--- src/rtl/hslp_err_acc.sv ---
// hslp_err_acc: streaming error-distance statistics for 8x8 approximate multipliers
module hslp_err_acc #(
  parameter int N_LOG2 = 16
) (
  input  logic                clk,
  input  logic                rst,
  input  logic                start,
  input  logic                in_valid,
  output logic                in_ready,
  input  logic [7:0]          a,
  input  logic [7:0]          b,
  input  logic [15:0]         prod8,
  output logic                busy,
  output logic                done,
  output logic [15+N_LOG2:0]  sum_ed,
  output logic [15:0]         max_ed,
  output logic [N_LOG2:0]     err_cnt
);
  typedef enum logic [1:0] {IDLE, RUN, DRAIN, DONE} state_t;
  localparam logic [N_LOG2:0] last_idx = {1'b0, {N_LOG2{1'b1}}};
  state_t state, state_nx;
  logic [N_LOG2:0] acc_cnt;
  logic drain_cnt, acc, last, clr;
  logic s1_v, s2_v;
  logic [15:0] s1_exact, s1_p, s2_ed;
  // next-state and handshake/status decode
  always_comb begin
    in_ready = state == RUN;
    busy = state == RUN || state == DRAIN;
    done = state == DONE;
    acc = in_ready & in_valid;
    last = acc && acc_cnt == last_idx;
    clr = start && (state == IDLE || state == DONE);
    state_nx = clr ? RUN : last ? DRAIN : (state == DRAIN && drain_cnt) ? DONE : state;
  end
  // state register
  always_ff @(posedge clk)
    if (rst) state <= IDLE;
    else state <= state_nx;
  // accept counter and two-cycle drain timer
  always_ff @(posedge clk) begin
    if (rst || clr) acc_cnt <= '0;
    else if (acc) acc_cnt <= acc_cnt + 1'b1;
    drain_cnt <= !rst && state == DRAIN && !drain_cnt;
  end
  // S1/S2: exact product, then absolute error in either direction
  always_ff @(posedge clk) begin
    s1_v <= !rst && acc;
    s2_v <= !rst && s1_v;
    s1_exact <= 16'(a) * 16'(b);
    s1_p <= prod8;
    s2_ed <= s1_exact >= s1_p ? s1_exact - s1_p : s1_p - s1_exact;
  end
  // S3: statistics accumulation, cleared by reset or a new run
  always_ff @(posedge clk)
    if (rst || clr) begin
      sum_ed <= '0;
      max_ed <= '0;
      err_cnt <= '0;
    end else if (s2_v) begin
      sum_ed <= sum_ed + {{N_LOG2{1'b0}}, s2_ed};
      max_ed <= s2_ed > max_ed ? s2_ed : max_ed;
      err_cnt <= err_cnt + {{N_LOG2{1'b0}}, |s2_ed};
    end
endmodule

--- config.mk ---
export PLATFORM = ihp-sg13g2
export DESIGN_NAME = hslp_err_acc
export DESIGN_NICKNAME = d
export VERILOG_FILES = /design/src/rtl/hslp_err_acc.sv
export SDC_FILE = /design/constraint.sdc
export NUM_CORES = 1
export LEC_CHECK = 0
export BUFFER_PORTS_ARGS = -buffer_cell sg13g2_buf_4
export CAP_MARGIN = 30
export CORE_MARGIN = 20
export CORE_UTILIZATION = 33
export CTS_CLUSTER_DIAMETER = 50
export CTS_CLUSTER_SIZE = 7
export DETAILED_ROUTE_END_ITERATION = 6
export GPL_TIMING_DRIVEN = 0
export PLACE_DENSITY = 0.47
export SLEW_MARGIN = 40
export SYNTH_ARGS = -nofsm -noshare
export SYNTH_HDL_FRONTEND = slang
export SYNTH_SLANG_ARGS = --single-unit
export TNS_END_PERCENT = 20
--- constraint.sdc ---
create_clock -name clk -period 7.15 [get_ports clk]
set_input_delay 1.43 -clock clk [delete_from_list [all_inputs] [get_ports clk]]
set_output_delay 1.43 -clock clk [all_outputs]
set_load 0.02 [all_outputs]
--- ihp-sg13g2_excerpts/config.mk ---
# From ihp-sg13g2/config.mk (excerpt)
# A value set with ?= is a default, which the design's own settings replace.
export DONT_USE_CELLS += \
sg13g2_lgcp_1 \
sg13g2_sighold \
sg13g2_slgcp_1 \
sg13g2_dfrbp_2
export CORE_MARGIN ?= 17.5
export PLACE_DENSITY ?= 0.65
export MIN_ROUTING_LAYER    ?= Metal2
export MAX_ROUTING_LAYER    ?= Metal5
--- ihp-sg13g2_excerpts/tech.lef ---
# From ihp-sg13g2/lef/sg13g2_tech.lef (excerpt)
LAYER Metal1
  TYPE ROUTING ;
  DIRECTION HORIZONTAL ;
  PITCH 0.42 ;
  WIDTH 0.16 ;
END Metal1
LAYER Metal2
  TYPE ROUTING ;
  DIRECTION VERTICAL ;
  PITCH 0.48 ;
  WIDTH 0.20 ;
END Metal2
LAYER Metal3
  TYPE ROUTING ;
  DIRECTION HORIZONTAL ;
  PITCH 0.42 ;
  WIDTH 0.20 ;
END Metal3
LAYER Metal4
  TYPE ROUTING ;
  DIRECTION VERTICAL ;
  PITCH 0.48 ;
  WIDTH 0.20 ;
END Metal4
LAYER Metal5
  TYPE ROUTING ;
  DIRECTION HORIZONTAL ;
  PITCH 0.42 ;
  WIDTH 0.20 ;
END Metal5
# From ihp-sg13g2/lef/sg13g2_stdcell.lef (excerpt)
SITE CoreSite
  CLASS CORE ;
  SIZE 0.48 BY 3.78 ;
END CoreSite
--- ihp-sg13g2_excerpts/setRC.tcl ---
# From ihp-sg13g2/setRC.tcl (excerpt)
# kohm/um and pF/um, for estimates until the routed wires are extracted.
set_layer_rc -layer Metal2 -resistance 2.53519E-03 -capacitance 1.69121E-04
set_layer_rc -layer Metal3 -resistance 1.54329E-03 -capacitance 1.82832E-04
set_layer_rc -layer Metal4 -resistance 6.31424E-04 -capacitance 1.66454E-04
set_layer_rc -layer Metal5 -resistance 6.84051E-04 -capacitance 8.57431E-05
set_wire_rc -signal -resistance 2.07259E-03 -capacitance 1.73072E-04
set_wire_rc -clock -resistance 2.48603E-03 -capacitance 1.44812E-04
--- ihp-sg13g2_excerpts/cells.lib ---
/* An excerpt, not the whole library; the values are those that the flow read. Cells: for some kinds
   of gate, the type with the most total area after synthesis. It also covers part of the worst
   setup path after synthesis. Delay tables are given for some arcs of that path, cut to the rows
   and columns near its slews and loads. Where several tables fit an arc's edges, the slowest sets
   its delay; tables that set no delay on this path are left out. Other cells, attributes and tables
   are omitted. */
/* ihp-sg13g2/lib/sg13g2_stdcell_typ_1p20V_25C.lib */
library (sg13g2_stdcell_typ_1p20V_25C) {
  delay_model : table_lookup;
  capacitive_load_unit (1,pf);
  leakage_power_unit : "1pW";
  time_unit : "1ns";
  voltage_unit : "1V";
  nom_temperature : 25;
  nom_voltage : 1.2;
  operating_conditions (sg13g2_stdcell_typ_1p20V_25C) {
    process : 1;
    temperature : 25;
    voltage : 1.2;
  }
  lu_table_template (TIMING_DELAY_7x7ds1) {
    variable_1 : input_net_transition;
    variable_2 : total_output_net_capacitance;
  }
  cell (sg13g2_a21o_1) {
    area : 12.7008;
    pin (X) {
      direction : "output";
      function : "((A1*A2)+B1)";
      max_capacitance : 0.3;
      timing () {
        related_pin : "A1";
        timing_sense : positive_unate;
        timing_type : combinational;
        when : "!B1";
        cell_fall (TIMING_DELAY_7x7ds1) {
          index_1 ("0.0186, 0.0966");
          index_2 ("0.001, 0.0234, 0.039");
          values ( \
            "0.0920313, 0.15567, 0.191379", \
            "0.121914, 0.18623, 0.222115" \
          );
        }
      }
    }
    pin (A1) {
      direction : "input";
      capacitance : 0.00271758;
    }
    pin (A2) {
      direction : "input";
      capacitance : 0.00280734;
    }
    pin (B1) {
      direction : "input";
      capacitance : 0.00263163;
    }
  }
  cell (sg13g2_buf_4) {
    area : 14.5152;
    pin (X) {
      direction : "output";
      function : "A";
      max_capacitance : 1.2;
      timing () {
        related_pin : "A";
        timing_sense : positive_unate;
        timing_type : combinational;
        cell_fall (TIMING_DELAY_7x7ds1) {
          index_1 ("0.0186, 0.0966");
          index_2 ("0.001, 0.0936, 0.156");
          values ( \
            "0.0624446, 0.126646, 0.162059", \
            "0.0998451, 0.165055, 0.200625" \
          );
        }
      }
    }
    pin (A) {
      direction : "input";
      capacitance : 0.00370215;
    }
  }
  cell (sg13g2_dfrbpq_1) {
    area : 48.9888;
    cell_leakage_power : 510.516;
    pin (Q) {
      direction : "output";
      function : "IQ";
      max_capacitance : 0.3;
    }
    pin (CLK) {
      direction : "input";
      capacitance : 0.00276968;
    }
    pin (D) {
      direction : "input";
      capacitance : 0.00141962;
    }
    pin (RESET_B) {
      direction : "input";
      capacitance : 0.00508666;
    }
    ff (IQ,IQN) {
      clear : "RESET_B'";
      clocked_on : "CLK";
      next_state : "D";
    }
  }
  cell (sg13g2_nand2_1) {
    area : 7.2576;
    cell_leakage_power : 81.2456;
    pin (Y) {
      direction : "output";
      function : "!(A*B)";
      max_capacitance : 0.3;
    }
    pin (A) {
      direction : "input";
      capacitance : 0.00288593;
    }
    pin (B) {
      direction : "input";
      capacitance : 0.00297812;
    }
  }
  cell (sg13g2_nor2_1) {
    area : 7.2576;
    cell_leakage_power : 82.9235;
    pin (Y) {
      direction : "output";
      function : "!(A+B)";
      max_capacitance : 0.3;
    }
    pin (A) {
      direction : "input";
      capacitance : 0.00304068;
    }
    pin (B) {
      direction : "input";
      capacitance : 0.00291906;
    }
  }
  cell (sg13g2_o21ai_1) {
    area : 9.072;
    cell_leakage_power : 126.64;
    pin (Y) {
      direction : "output";
      function : "!((A1+A2)*B1)";
      max_capacitance : 0.3;
      timing () {
        related_pin : "A1";
        timing_sense : negative_unate;
        timing_type : combinational;
        cell_fall (TIMING_DELAY_7x7ds1) {
          index_1 ("0.0966, 0.174");
          index_2 ("0.001, 0.0234");
          values ( \
            "0.0732122, 0.176555", \
            "0.089886, 0.206298" \
          );
        }
      }
    }
    pin (A1) {
      direction : "input";
      capacitance : 0.00337155;
    }
    pin (A2) {
      direction : "input";
      capacitance : 0.0033406;
    }
    pin (B1) {
      direction : "input";
      capacitance : 0.00320963;
    }
  }
  cell (sg13g2_xnor2_1) {
    area : 14.5152;
    cell_leakage_power : 194.767;
    pin (Y) {
      direction : "output";
      function : "!(A^B)";
      max_capacitance : 0.3;
      timing () {
        related_pin : "A";
        timing_sense : non_unate;
        timing_type : combinational;
        cell_rise (TIMING_DELAY_7x7ds1) {
          index_1 ("0.0186, 0.0966, 0.174");
          index_2 ("0.001, 0.0234");
          values ( \
            "0.0543961, 0.186415", \
            "0.0819378, 0.218583", \
            "0.0990472, 0.246367" \
          );
        }
      }
    }
    pin (A) {
      direction : "input";
      capacitance : 0.00562179;
    }
    pin (B) {
      direction : "input";
      capacitance : 0.00508831;
    }
  }
}
Yosys cells after proc, flatten, opt, wreduce, memory -nomap -nowiden
Index checks and enable logic that the tools add are counted.
{ "totals": {"elab_cells": 47, "ff_bits": 135, "out_inout_bits": 68, "input_bits": 36} }
{ "op_classes": {"n_lt_le_gt_ge": 2, "n_eq_ne": 4, "mul": 1, "n_mux": 4, "addsub": 5, "bitwise_logic": 1, "reduce_logical": 18} }
{ "ops": {"columns": ["cell", "count"], "rows": [
  ["$add A32 B16 Y32", 1],
  ["$sub A16 B16 Y16", 2],
  ["$add A17 B1 Y17", 1],
  ["$add A17 B1 Y17 const B", 1],
  ["$eq A17 B16 Y1 const B", 1],
  ["$ge A16 B16 Y1", 1],
  ["$gt A16 B16 Y1", 1],
  ["$mul A8 B8 Y16", 1],
  ["$mux W16", 1],
  ["$reduce_or A16 Y1", 1],
  ["$logic_and A1 B1 Y1", 7],
  ["$eq A2 B2 Y1 const B", 2],
  ["$mux W2", 2],
  ["$logic_or A1 B1 Y1", 3],
  ["$reduce_bool A3 Y1", 1],
  ["$eq A2 B1 Y1 const B", 1],
  ["$logic_not A1 Y1", 2],
  ["$logic_not A2 Y1", 1],
  ["$reduce_and A2 Y1", 1],
  ["$reduce_bool A2 Y1", 1],
  ["$reduce_or A2 Y1", 1],
  ["$and A1 B1 Y1", 1],
  ["$mux W1", 1]
]} }

Depth between registers and ports, before layout
{ "logic_depth": {"depth_word": 5, "depth_mapped": 20, "ltp_nobuf": 16} }

Worst setup path after synthesis
Ideal clock, no wire load.
{ "synth_path": {"path_kind": "input to register", "start": "input port a[3]", "end": "register s1_exact[15]", "required_ns": 7.031, "n_path_buf": 3, "arrival_ns": 3.917, "path_slack_ns": 3.114, "cell_stages": 19, "setup_time_ns": 0.119, "path_cell_list": "buf_4 > nand2_2 > xor2_1 > xor2_1 > xnor2_1 > xnor2_1 > xnor2_1 > nor2_2 > a21o_2 > a221oi_1 > buf_2 > nand3b_1 > a21o_1 > buf_4 > a221oi_1 > a221oi_1 > a221oi_1 > o21ai_1 > a21o_1"} }
{ "synth_between": {"elab_chain_len": 1} }
{ "synth_lines": {"columns": ["item", "line", "source"], "rows": [
  ["start: declaration", "10", "input logic [7:0] a,"],
  ["$mul A8 B8 Y16", "50", "s1_exact <= 16'(a) * 16'(b);"],
  ["end signal: assignment", "50", null],
  ["end: declaration", "25", "logic [15:0] s1_exact, s1_p, s2_ed;"]
]} }
Every way passes these cells.
A chain may end at the register's enable or synchronous reset.

Worst setup path in the final report
{ "layout_path": {"start": "input port a[5]", "end": "register s1_exact[15]"} }
Same word-level chain as after synthesis.

The excerpt's cells in the synthesized netlist
{ "synth_cell_usage": {"columns": ["cell_type", "count", "area_um2"], "rows": [
  ["dfrbpq_1", 135, 6613.5],
  ["xnor2_1", 123, 1785.4],
  ["nor2_1", 176, 1277.3],
  ["nand2_1", 154, 1117.7],
  ["o21ai_1", 102, 925.3],
  ["a21o_1", 25, 317.5],
  ["buf_4", 3, 43.5],
  ["types not in the excerpt (27)", 608, 6184.5],
  ["total", 1326, 18264.8]
]} }

Cell delays on the worst setup path before layout
Ideal clock, no wire load.
{ "synth_path_start": {"path_kind": "input to register", "input_arrival_ns": 1.4300} }
{ "synth_arcs": {"columns": ["cell_type", "arc", "edges", "input_slew_ns", "output_load_pF", "arc_delay_ns"], "rows": [
  ["buf_4", "A to X", "rise to rise", 0.0000, 0.0198, 0.0762],
  ["nand2_2", "A to Y", "rise to fall", 0.0363, 0.0050, 0.0418],
  ["xor2_1", "B to X", "fall to rise", 0.0311, 0.0112, 0.1155],
  ["xor2_1", "B to X", "rise to rise", 0.1203, 0.0141, 0.1892],
  ["xnor2_1", "B to Y", "rise to rise", 0.1475, 0.0157, 0.1865],
  ["xnor2_1", "A to Y", "rise to rise", 0.1708, 0.0124, 0.1732],
  ["xnor2_1", "A to Y", "rise to rise", 0.1425, 0.0140, 0.1752],
  ["nor2_2", "A to Y", "rise to fall", 0.1532, 0.0079, 0.0757],
  ["a21o_2", "A2 to X", "fall to fall", 0.0485, 0.0116, 0.1559],
  ["a221oi_1", "B2 to Y", "fall to rise", 0.0438, 0.0027, 0.1316],
  ["buf_2", "A to X", "rise to rise", 0.1042, 0.0181, 0.1225],
  ["nand3b_1", "C to Y", "rise to fall", 0.0510, 0.0028, 0.0815],
  ["a21o_1", "A2 to X", "fall to fall", 0.0536, 0.0036, 0.1220],
  ["buf_4", "A to X", "fall to fall", 0.0305, 0.0181, 0.0800],
  ["a221oi_1", "A1 to Y", "fall to rise", 0.0292, 0.0117, 0.2066],
  ["a221oi_1", "A2 to Y", "rise to fall", 0.2147, 0.0085, 0.1616],
  ["a221oi_1", "B2 to Y", "fall to rise", 0.1178, 0.0065, 0.1917],
  ["o21ai_1", "A1 to Y", "rise to fall", 0.1543, 0.0027, 0.0944],
  ["a21o_1", "A1 to X", "fall to fall", 0.0517, 0.0014, 0.1059]
]} }
{ "synth_path_end": {"arrival_ns": 3.9172, "required_ns": 7.0311, "path_slack_ns": 3.1140} }

==> metrics.md <==
| Metric | Value |
|---|---|
| Outcome | finished, violations left |
| Failing checks | fanout limit |
| Die Y | ~280 um |
| Dominant synthesized flop cell | dfrbpq_1 |
| TNS Setup | 0 ns |
| Placed cell area | 20900 um^2 |
| Port bufs | 95 |
| Max cap viols | 0 |
| H-tree Lvls | 5 |
| Initial antenna violation count | 0 |
| Grt ovf | 0 |
| IO Count | between 100 and 150 |
| Vias per inst | ~5.5 |
| P_sw | 0.828 mW |
| Diodes inserted | 0 |
| GRT Util Overall | approximately 6.4% |
| Worst Tran Pin Value | 0.289 ns |
| Yosys top cell area share | 36.2% |
| DR WL Metal3 | approximately 16000 um |
| Die Width | 275 um |
| Post-synth top area cell | dfrbpq_1 |
| First-pass GRT wire length | 58000 um |
| Mapped Area | approximately 18000 um^2 |
| Arr. time, crit path | 4.60 ns |
| Logic pwr share | 29.5% |
| Critical Path RT | roughly 7.4 ns |
| Worst vdd ir | about 2200 uV |
| DR pass1 iterations | 5 |
| Post-CTS setup buffers | 0 |
| CTS Sinks | 135 |
| Final wirelength | about 37000 um |
| CTS buffer count | slightly below 50 |
| CTS tree | built |
| Routed Metal2 length | between 15000 and 20000 um |
| Top Layer Used | Metal5 |
| Routed vias | 9162 |
| Leakage power | 2070 nW |
| Clock Tree Buf Depth | 3 |
| Vias in the first global route | roughly 9300 |
| Max-fanout violation count | 1 |
| Area Overhead vs Synth | 23.0% |
| Gpl congestion | roughly 0.50 |
| RSZ-0062 raised after global routing | false |
| Crit path launch type | primary input |
| Core ar. | 54100 um^2 |
| Root Driver | buf_8 |
| Post-route cell area | 22500 um^2 |
| Max-slew headroom | roughly nine tenths |
| FILL cells | 3500 |
| Sw Ratio | between 20 and 30% |
| Yosys warns | 1 |
| Synth Area per Inst | 13.8 um^2 |
| Sequential share of the synthesized area | between 30% and 40% |
| Clk Latency, worst-skew pair | 0.38 ns |
| Dpl hpwl | 29400 um |
| Die ar. | between 70000 and 80000 um^2 |
| Yosys reg bits | 135 |
| Nets | around 1700 |
| CP Capture Type | flip-flop |
| Largest net degree at the start of global routing | 17 |
| Fin crit period | ~4.3 ns |
| Post-cts sizing count | 0 |
| Clock power frac | 31.6% |
| DRT iter0 DRCs | 364 |
| PwrDens | between 100 and 150 nW/um^2 |
| Worst setup path class | in -> reg |
| # Taps | 0 |
| Worst min path class | reg -> reg |
| DR DRC count | 0 |
| Hold Buf Count CTS | 0 |
| Flop pwr share | 38.9% |
| Slew Viols, Final | 0 |
| Synth unique cells | 34 |
| Row count | approximately 60 |
| Hold Fails Final Rpt | 0 |
| Peak Freq | ~230 MHz |
| Final Skew | 0.0181 ns |
| Post-Syn Instances | 1326 |
| Initial Utilization | between 30 and 40% |
| WL Metal4 | ~860 um |
| ANT nets after route | 0 |
| P_int | 2.19 mW |
| Reg clk slew, reported paths | around 0.020 ns |
| Drt wl/cell | between 20 and 25 um |
| # setup viols final | 0 |
| Tcrit/Tclk final | between 60% and 70% |
| Synth top area cells | dfrbpq_1 36%, xnor2_1 9.8%, nor2_1 7.0% |
| Share of cells above drive strength 1 | 9.74% |
| Crit-path max FO | 8 |
## worst max-delay path, cell delays in order
cell	delay [ns]
buf_4	0.07
buf_1	0.12
buf_1	0.24
and2_1	0.13
buf_1	0.13
nand4_1	0.14
a21o_1	0.16
nand3b_1	0.05
o21ai_1	0.06
a221oi_1	0.21
xor2_1	0.15
a21o_2	0.18
a221oi_1	0.15
buf_2	0.15
nand3b_1	0.09
a21o_1	0.13
buf_4	0.09
a221oi_1	0.26
a221oi_1	0.21
a221oi_1	0.23
o21ai_1	0.10
a21o_1	0.12
## metrics by stage
stage	instances	worst slack [ns]	power (mW)	util, %	hold slack (ns)
2_1_floorplan	1460	3.11	1.88	-	0.235
3_3_place_gp	1555	2.57	2.05	38.1	0.252
3_5_place_dp	1597	2.45	2.07	38.7	0.255
4_1_cts	1653	2.84	3.04	41.5	0.262
5_1_grt	1653	2.63	3.20	41.5	0.272
6_report	1653	2.81	3.02	41.5	0.258
## cell usage after synthesis, drive strengths merged (5+ instances only)
master / number
inv: 62
xnor2: 123
and2: 38
xor2: 78
nor4: 11
and4: 5
dfrbpq: 135
nand3b: 6
nor2b: 52
nand2b: 27
nor3: 20
o21ai: 102
a221oi: 24
nand3: 37
or2: 23
or3: 5
nand4: 17
nand2: 156
a21o: 26
nor2: 177
buf: 83
and3: 7
mux2: 23
a22oi: 20
a21oi: 68
## final timing paths
| kind | slack (ns) | depth (start not counted) | from | end |
|---|---|---|---|---|
| max | 2.81 | 22 | a[5] | s1_exact[15] |
| min | 0.26 | 1 | drain_cnt | drain_cnt |
| max reg2reg | 3.67 | 21 | s1_p[9] | s2_ed[13] |
| min reg2reg | 0.26 | 1 | drain_cnt | drain_cnt |
## layout by cell type, fill, tap and decap left out, types with 6 or more instances in the layout
cell      synthesis  routed
nor2_1          176     176
nand2_1         154     154
dfrbpq_1        135     135
tiehi             1     135
xnor2_1         123     123
buf_1            71     113
o21ai_1         102     102
buf_4             3      98
xor2_1           78      78
inv_1            62      69
a21oi_1          67      67
nor2b_1          52      52
and2_1           38      38
nand3_1          37      37
buf_8             2      35
nand2b_1         27      27
a21o_1           25      25
a221oi_1         24      24
or2_1            23      23
mux2_1           23      23
a22oi_1          20      20
nor3_1           20      20
nand4_1          17      17
buf_16            1      17
nor4_1           11      11
and3_1            7       7
buf_2             6       6
nand3b_1          6       6
## cell type report
cell class                      instances  area (um^2)  area share, %
Tie cell                              135          980           4.36
Clock inverter                          7         38.1          0.170
Buffer                                 83          706           3.14
Multi-Input combinational cell       1045        10600           47.2
Clock buffer                           49         1500           6.70
Timing Repair Buffer                  137         1680           7.50
Inverter                               62          337           1.50
Sequential cell                       135         6610           29.4
## kinds of logic (layout without fill, tap and decap cells)
kind of cell | after synthesis | count (layout) | synth area share (%)
compound gates | 240 | 240 | 13.4
other cells | 1 | 135 | 0.0397
xor+xnor | 201 | 201 | 16.0
mux | 23 | 23 | 2.28
buf+inv | 145 | 338 | 5.71
simple gates | 581 | 581 | 26.4
flops | 135 | 135 | 36.2
## state kept, by name, indices dropped and copies added, names as in the netlist
name / cells
acc_cnt: 17
s1_v: 1
err_cnt: 17
s1_p: 16
s2_v: 1
s2_ed: 16
s1_exact: 16
sum_ed: 32
state: 2
drain_cnt: 1
max_ed: 16
## routing by layer
layer	track usage (%)	vias to the layer above
Metal1	-	4998
Metal2	15.6	4041
Metal3	10.5	121
Metal4	0.107	2
Metal5	0	-
## power groups by stage
stage	clock network [mW]	registers [mW]	logic [mW]
after floorplan	0	1.17	0.706
after global placement	0	1.18	0.868
after detailed placement	0	1.18	0.890
after CTS	0.977	1.18	0.892
after global routing	1.01	1.18	1.00
final	0.954	1.18	0.890
(Power assumes the default switching activity.)
